===== src/rtl/prog_bus_pkg.sv =====
// Shared types for the program-memory bus reader.
// Entry layout and FSM states used by the reader and its queue.
package prog_bus_pkg;
  localparam int ADDR_W = 23;
  localparam int PC_STEP = 2;

  typedef logic [ADDR_W-1:0] pc_t;
  typedef logic [23:0] instr_t;

  typedef struct packed {
    instr_t word;
    pc_t    pc;
  } fetch_entry_t;

  typedef enum logic [1:0] {
    IDLE,
    READ,
    STALL
  } rd_state_e;
endpackage


===== src/rtl/prefetch_fifo.sv =====
// Synchronous prefetch queue of fetched words.
// Head is read straight from storage; clear empties it in one edge.
module prefetch_fifo
  import prog_bus_pkg::*;
#(
  parameter int DEPTH = 4
) (
  input  logic                     clk_i,
  input  logic                     rst_ni,
  input  logic                     push,
  input  logic                     pop,
  input  logic                     clear,
  input  fetch_entry_t             din,
  output fetch_entry_t             dout,
  output logic                     full,
  output logic                     empty,
  output logic [$clog2(DEPTH):0]   count
);
  localparam int AW = $clog2(DEPTH);

  fetch_entry_t mem [DEPTH];
  logic [AW-1:0] wr;
  logic [AW-1:0] rd;
  logic [AW:0]   cnt;

  assign full  = cnt == (AW+1)'(DEPTH);
  assign empty = cnt == '0;
  assign count = cnt;
  assign dout  = mem[rd];

  always_ff @(posedge clk_i) begin
    if (push) mem[wr] <= din;
  end

  always_ff @(posedge clk_i) begin
    if (!rst_ni || clear) begin
      wr  <= '0;
      rd  <= '0;
      cnt <= '0;
    end else begin
      if (push) wr <= wr + AW'(1);
      if (pop) rd <= rd + AW'(1);
      unique case ({push, pop})
        2'b10:   cnt <= cnt + (AW+1)'(1);
        2'b01:   cnt <= cnt - (AW+1)'(1);
        default: cnt <= cnt;
      endcase
    end
  end
endmodule


===== src/rtl/prog_bus_reader.sv =====
// Prefetch reader on the shared program-memory bus.
// Drives the latch enable, samples words and queues them for decode.
module prog_bus_reader
  import prog_bus_pkg::*;
#(
  parameter int DEPTH = 4,
  parameter int RD_LATENCY = 2
) (
  input  logic              clk_i,
  input  logic              rst_ni,
  input  logic              start_i,
  input  logic [ADDR_W-1:0] start_addr_i,
  input  logic              flush_i,
  output logic              bus_en_o,
  output logic [ADDR_W-1:0] bus_addr_o,
  input  logic [23:0]       bus_data_i,
  output logic              instr_valid_o,
  output logic [23:0]       instr_o,
  output logic [ADDR_W-1:0] instr_pc_o,
  input  logic              instr_ready_i,
  output logic              busy_o
);
  localparam int CW = $clog2(RD_LATENCY + 1);
  localparam int NW = $clog2(DEPTH) + 1;

  rd_state_e     state;
  pc_t           pc;
  logic [CW-1:0] cnt;
  logic          last;
  logic          clear;
  logic          push;
  logic          pop;
  logic          full;
  logic          empty;
  logic          room2;
  logic [NW-1:0] count;
  fetch_entry_t  entry;
  fetch_entry_t  head;

  assign last  = cnt == CW'(RD_LATENCY - 1);
  assign clear = start_i || flush_i;
  assign push  = (state == READ) && last && !clear;
  assign pop   = !empty && instr_ready_i && !clear;
  // Keep streaming only if a slot is still free after this push.
  assign room2 = count <= NW'(DEPTH - 2);
  assign entry = '{word: bus_data_i, pc: pc};

  always_ff @(posedge clk_i) begin
    if (!rst_ni) begin
      state <= IDLE;
      pc    <= '0;
      cnt   <= '0;
    end else if (start_i) begin
      state <= READ;
      pc    <= {start_addr_i[ADDR_W-1:1], 1'b0};
      cnt   <= '0;
    end else if (flush_i) begin
      state <= IDLE;
      cnt   <= '0;
    end else begin
      unique case (1'b1)
        state == READ: begin
          if (last) begin
            pc    <= pc + pc_t'(PC_STEP);
            cnt   <= '0;
            state <= room2 ? READ : STALL;
          end else begin
            cnt <= cnt + CW'(1);
          end
        end
        state == STALL: begin
          if (!full) state <= READ;
        end
        default: state <= state;
      endcase
    end
  end

  prefetch_fifo #(
    .DEPTH(DEPTH)
  ) u_fifo (
    .clk_i (clk_i),
    .rst_ni(rst_ni),
    .push  (push),
    .pop   (pop),
    .clear (clear),
    .din   (entry),
    .dout  (head),
    .full  (full),
    .empty (empty),
    .count (count)
  );

  assign bus_en_o      = state == READ;
  assign busy_o        = state != IDLE;
  assign bus_addr_o    = pc;
  assign instr_valid_o = !empty;
  assign instr_o       = empty ? '0 : head.word;
  assign instr_pc_o    = empty ? '0 : head.pc;
endmodule


===== config.mk =====
export PLATFORM = ihp-sg13g2
export DESIGN_NAME = prog_bus_reader
export DESIGN_NICKNAME = d
export VERILOG_FILES = /design/src/rtl/prog_bus_pkg.sv /design/src/rtl/prefetch_fifo.sv /design/src/rtl/prog_bus_reader.sv
export SDC_FILE = /design/constraint.sdc
export NUM_CORES = 1
export LEC_CHECK = 0
export BUFFER_PORTS_ARGS = -buffer_cell sg13g2_buf_1
export CAP_MARGIN = 20
export CORE_ASPECT_RATIO = 1.5
export CORE_UTILIZATION = 30
export DETAILED_ROUTE_END_ITERATION = 10
export PLACE_DENSITY = 0.51
export SLEW_MARGIN = 20
export SYNTH_ARGS = -nofsm -noshare
export SYNTH_HDL_FRONTEND = slang
export SYNTH_SLANG_ARGS = --single-unit

===== constraint.sdc =====
create_clock -name clk_i -period 2.6 [get_ports clk_i]
set_input_delay 0.26 -clock clk_i [delete_from_list [all_inputs] [get_ports clk_i]]
set_output_delay 0.26 -clock clk_i [all_outputs]
set_load 0.1 [all_outputs]

# == After elaboration in Yosys (flattened, before gate mapping) ==
# Memories as Yosys holds them, arrays and structs flattened. A register that Yosys moved wholly into a read port is not among the register bits.
# Index checks and enable logic that the tools add are counted.
# totals
ff_bits,34
ramBits,188
input_bits,52
output_inout_bits,73
wordCells,69
mem_count,1
# mem_list
name,depth,word_bits,rd,rd_clocked_by_memory_dff,write_ports,line,source
u_fifo.mem,4,47,1,1,1,prefetch_fifo.sv:21,fetch_entry_t mem [DEPTH];
# classes
n_addsub,6
n_lt_le_gt_ge,1
n_eq_ne,11
n_mux,18
bitwise_logic,2
n_reduce_logical,22
# ops
operator,n
23-bit two-way mux,5
24-bit two-way mux,1
"23-bit by 2-bit adder with 23-bit output, second input constant",1
2-bit two-way mux,6
3-bit AND reduction,4
2-bit nonzero test,5
"2-bit by 1-bit adder with 2-bit output, second input constant",3
"2-bit by 1-bit equality test with 1-bit output, second input constant",3
3-bit one-hot mux with 2 select lines,1
"2-bit equality test, second input constant",2
1-bit logical AND,4
1-bit two-way mux,4
"2-bit inequality test, second input constant",2
"4-bit by 3-bit inequality test with 1-bit output, second input constant",1
"4-bit inequality test, second input constant",1
2-bit one-hot mux with 2 select lines,1
4-bit nonzero test,1
"3-bit by 1-bit adder with 3-bit output, second input constant",1
"3-bit equality test, second input constant",1
"3-bit by 2-bit less-or-equal comparator with 1-bit output, second input constant",1
1-bit zero test,3
3-bit zero test,1
3-bit OR reduction,1
"3-bit by 1-bit subtractor with 3-bit output, second input constant",1
other kinds (4),6

# == Logic depth before layout (Yosys ltp) ==
# Gate-level depths: netlist of the first run.
# depth
word_depth,6
depth_mapped,9
ltp_nobuf,5

# == Hierarchy ==
# From an unflattened synthesis of the first run, not the netlist that was laid out.
# hier_totals
cells_unflattened,732
hier_area_um2,19176.3
# modules_own_cells
module,n_inst,cells_per_inst,area_each_um2,seq_area_each_um2
prefetch_fifo,1,506,15981.2,9650.8
prog_bus_reader,1,226,3195.1,1273.7

# == Least setup slack after synthesis of the first run ==
# No wires, ideal clock.
# synth_timing
kind,reg2out
startpoint,register with a tool-made name
endpoint,output instr_o[10]
arrival_ns,1.421
required_time_ns,2.340
setup_slack_ns,0.919
path_stages_with_launch,5
path_buffers,2
path_cell_list,dfrbpq_1 -> buf_2 -> buf_2 -> mux4_1 -> nor2b_1
# synth_lines
item,line,source
end: declaration,prog_bus_reader.sv:18,"output logic [23:0] instr_o,"

==> run metrics, run 1 <==
status=finished, final reports clean; Seq. cell area=roughly 11000 µm²; Longest Clk Path Bufs=3; synth unique cells=35; slew margin rel.=0.766; num ports=125; Final Max Tran Viols=0; ant diodes=0; Die Y=approximately 340 µm; synthesized area=19000 µm²; #FFs+latches synth=~220; kind of critical path=flop to output port; Metal2 usage=0.148; Total Wirelength=36400 µm; Worst-path clk slew=0.03 ns; Tmin final=2.14 ns; Leak=about 2600 nW; Gate Count Post-Synth=773; first-pass GRT wire length=roughly 54000 µm; YS warnings=1; Post-route DRC=0; most frequent cells in the layout=dfrbpq_1, tiehi, buf_1, mux2_1, nor2b_1; CTS tree=done; PD cells=350 nW/µm²; dpl ws=~0.64 ns; GR Layer Usage Metal3=0.0924; Tap Cells=0; Layout Skew=approximately 0.0043 ns; Starting DRT DRC Count=220; setup TNS=0 ns; main combinational cell family by area after synthesis=multiplexers; startpoint class of the critical path=flop; routed length per instance=31.6 µm; Synth Flop Type=dfrbpq_1; Reg2Reg Setup Slack=0.69 ns; Simple-Gate Fraction of Synth Area=0.0734; fraction of layout cells with a size suffix above 1=0.0512; mux contribution to synthesized area=0.259; footprint of the multi-input gates=a little over 7000 µm²; vias in the first global route=7100; final hold violation count=0; vias per cell=5.55; std cell rows=81; largest net degree at the start of global routing=9; Sink Count=219; layout filler cell count=between 3000 and 4000; Root Buffer=buf_16; busiest grt layer=Metal2; setup violators final=0; final worst slack=roughly 0.46 ns; Layout area overhead=19.9%; dpl hpwl=27700 µm; post-CTS setup buffer count=0; Synth area leader=dfrbpq_1; core area=62800 µm²; pins over their fanout limit=0; complex-gate fraction of the synthesized area=0.0295; CTS Buf Count=33; post-cts resize count=0; crit path capture type=output port; number of antenna-violating nets in the routed design=0; die area=roughly 82000 µm²; IO buf count=between 100 and 150; Initial Util=0.302; via count=6399; Max Clk Rate=467 MHz; Worst Hold Class=primary input to flop; GP Congestion=0.494; Final nets=1205; final hold slack=~0.18 ns; Synth Area per Inst=about 25 µm²; Max IR drop VDD=~5100 µV; MaxCap Viol Count=0; post-synthesis xor/xnor area fraction=0.0199; RSZ-0062 raised after global routing=false; Crit Path Max Fanout=7; detailed-router iteration count before antenna repair=4; WP data arrival=1.88 ns; top post-synthesis cells by area=dfrbpq_1, mux2_1, mux4_1, nor2b_1, buf_1; hold_buf cts=0; Final Cycle Share=0.824; top-area cell type share of the netlist area=0.565; initial antenna violation count=0; Metal4 Usage GRT=0; worst slew pin tran=0.587 ns; GRT Util Overall=0.0587; worst skew pair latency=0.25 ns; total grt overflow=0; H-tree levels=2; sequential-to-total area share from yosys stat=0.565; critical path data required time=2.34 ns; Die Wd=240 µm
Yosys cell counts (5+ instances only):
cell type,n
o21ai_1,35
nand2_1,30
nor2_1,14
mux2_1,174
buf_4,12
nor2b_1,51
dfrbpq_1,219
mux4_1,46
xnor2_1,23
or2_1,5
a21oi_1,21
inv_1,11
nand3_1,12
buf_8,5
nor4_1,12
buf_2,13
and2_1,7
nand4_1,5
nor3_1,7
buf_1,47
state kept, by name, summed over array words and instances (netlist names), named ones only:
signal        flops
u_fifo.rd         2
u_fifo.count      3
cnt               2
bus_addr_o       22
state             2
u_fifo.mem      184
u_fifo.wr         2
worst paths after layout:
kind               startpoint           endpoint  cells after the start
max                      flop        instr_o[22]                      5
min          start_addr_i[12]     bus_addr_o[12]                      3
max reg2reg          state[1]  u_fifo.mem[0][35]                      7
min reg2reg  u_fifo.mem[2][1]   u_fifo.mem[2][1]                      2
critical path, stage by stage, from the launching register on:
cell and delay, ns:
dfrbpq_1 0.39, buf_2 0.27, buf_1 0.28, mux4_1 0.23
nor2b_1 0.10, buf_1 0.36
area by class of cell:
class,count,share of cell area
sequential,219,0.472
timing repair buffer,207,0.0691
multi-input combinational,460,0.318
inverter,11,0.00263
tie,221,0.0705
clock buffer,34,0.0678
metrics by stage:
stage	area [µm²]	utilization	power [mW]	cells
final	22700	0.363	7.96	1152
after global routing	22700	0.363	8.19	1152
after CTS	22700	0.363	8.03	1152
after detailed placement	21200	0.338	5.10	1118
after global placement	21200	0.338	5.09	1118
after floorplan	20600	-	5.01	992
cells by family (layout without fill, tap and decap cells):
family | count (synthesis) | after routing
compound gates | 60 | 60
other cells | 2 | 221
xor+xnor | 26 | 26
mux | 220 | 220
flops | 219 | 219
simple gates | 154 | 154
buf+inv | 92 | 252
report_power, final:
| group | switching [mW] | internal, mW | total [mW] |
|---|---|---|---|
| combinational | 0.207 | 0.136 | 0.344 |
| sequential | 0.0464 | 4.67 | 4.72 |
| clock | 1.00 | 1.90 | 2.91 |
| total | 1.26 | 6.71 | 7.96 |
layer usage:
metal   part of all wire  routed length (µm)  vias to the layer above
Metal4            0.0076                 276                        0
Metal5                 0                   0                        -
Metal1                 -                   -                     3511
Metal3              0.44               16100                       33
Metal2              0.55               20000                     2855
Power figures use the tool's default switching activity.
==> run 2: changes to the inputs <==
--- a/config.mk
+++ b/config.mk
@@ -10,7 +10,7 @@
 export CORE_ASPECT_RATIO = 1.5
 export CORE_UTILIZATION = 30
 export DETAILED_ROUTE_END_ITERATION = 10
-export PLACE_DENSITY = 0.51
+export PLACE_DENSITY = 0.53
 export SLEW_MARGIN = 20
 export SYNTH_ARGS = -nofsm -noshare
 export SYNTH_HDL_FRONTEND = slang
==> constraint.sdc (replaced) <==
create_clock -name clk_i -period 1.9 [get_ports clk_i]
set_input_delay 0.19 -clock clk_i [delete_from_list [all_inputs] [get_ports clk_i]]
set_output_delay 0.19 -clock clk_i [all_outputs]
set_load 0.1 [all_outputs]
==> run 2 against run 1 <==
Register-to-register slack lost 0.35 ns; largest power group unchanged; sequential power grew 37%; sequential share of layout area down 1.2 points; via count grew 0.42%.
==> run metrics, run 2 (same netlist as run 1, synthesis figures left out) <==
GRT Util Overall=0.0575; hold_buf cts=0; Initial Util=0.302; Leak=between 2000 and 3000 nW; Final Cell Area=23300 µm²; MaxCap Viol Count=0; max reg flops=184; Non-Filler Instances=1156; vias in the first global route=7061; worst path cell trace=buf_1 -> mux4_1 -> nor2b_1 -> buf_4; worst slew pin tran=0.496 ns; dpl ws=0.300 ns; ant diodes=0; fraction of layout cells with a size suffix above 1=0.0969; worst r2r src=state[1]; Max Clk Rate=574 MHz; PD cells=467 nW/µm²; Core Util, Final=0.372; Sink Count=around 220; busiest grt layer=Metal2; WP data arrival=1.55 ns; IO buf count=121; initial antenna violation count=0; H-tree levels=2; Critical-path top delay cell=buf_1; post-cts resize count=0; post-CTS setup buffer count=0; pins over their fanout limit=0; Final nets=1209; crit path capture type=output port; routed length per instance=~31 µm; GP Congestion=a little under 0.5; placed cell area=21800 µm²; Metal4 Usage GRT=0; startpoint class of the critical path=flop; die area=82500 µm²; Max IR drop VDD=5220 µV; Longest Clk Path Bufs=3; setup violators final=0; Most flops, register=u_fifo.mem; setup TNS=0 ns; Worst Hold Class=primary input to flop; kind of critical path=flop to output port; Total Wirelength=35700 µm; HP Start=start_addr_i[12]; Power, Total=10.9 mW; Die Wd=240 µm; Tmin final=1.74 ns; CTS tree=done; placed cell count=approximately 1100; status=finished, final reports clean; RSZ-0062 raised after global routing=false; first-pass GRT wire length=between 50000 and 60000 µm; largest net degree at the start of global routing=9; final worst slack=about 0.16 ns; GR Layer Usage Metal3=0.0910; slew margin rel.=0.802; Final Max Tran Viols=0; Final Cycle Share=0.917; final hold violation count=0; worst skew pair latency=around 0.25 ns; via count=6426; detailed-router iteration count before antenna repair=4; Layout Skew=0.00619 ns; CP peak stage delay=0.38 ns; Starting DRT DRC Count=approximately 210; total grt overflow=0; num ports=125; number of antenna-violating nets in the routed design=0; Tap Cells=0; most frequent cells in the layout=dfrbpq_1, tiehi, mux2_1, buf_1, nor2b_1; std cell rows=81; layout filler cell count=3840; core area=between 60000 and 70000 µm²; vias per cell=5.56; critical path data required time=1.71 ns; Worst-path clk slew=roughly 0.03 ns; Metal2 usage=0.145; Layout area overhead=22.9%; final hold slack=0.108 ns; Die Y=343 µm; Post-route DRC=0; Crit Path Max Fanout=7; Root Buffer=buf_16; CTS Buf Count=33; dpl hpwl=roughly 27000 µm
-- run 2: cell count changes in the layout (fill, tap and decap cells not counted) --
cell,change
buf_1,-49
buf_2,+19
buf_4,+4
buf_8,+30
-- run 2: layout make-up --
class,instances,area [µm²],area share
Sequential cell,219,10700,0.460
Multi-Input combinational cell,460,7240,0.310
Timing Repair Buffer,211,2160,0.0924
Tie cell,221,1600,0.0687
Clock buffer,34,1540,0.0661
Inverter,11,59.9,0.00257
-- run 2: final timing paths --
path | depth (start not counted) | end | slack [ns]
setup / recovery | 4 | instr_pc_o[1] | 0.16
hold / removal | 3 | bus_addr_o[12] | 0.11
setup reg to reg | 7 | u_fifo.mem[0][42] | 0.34
hold reg to reg | 2 | u_fifo.mem[2][14] | 0.28
-- run 2: worst max-delay path, delay by kind of cell, from the launching register on --
| kind | cells | cell delay [ns] |
|---|---|---|
| mux | 1 | 0.27 |
| simple gates | 1 | 0.11 |
| buf+inv | 2 | 0.56 |
| flops | 1 | 0.35 |
-- run 2: power by group --
group | switching, mW | total, mW | internal, mW
clock | 1.38 | 3.98 | 2.60
combinational | 0.288 | 0.476 | 0.188
sequential | 0.0581 | 6.45 | 6.39
-- run 2: metal layers --
layer,wire length (µm),share of wire
Metal5,0,0
Metal4,250,0.0070
Metal3,15700,0.44
Metal2,19800,0.55
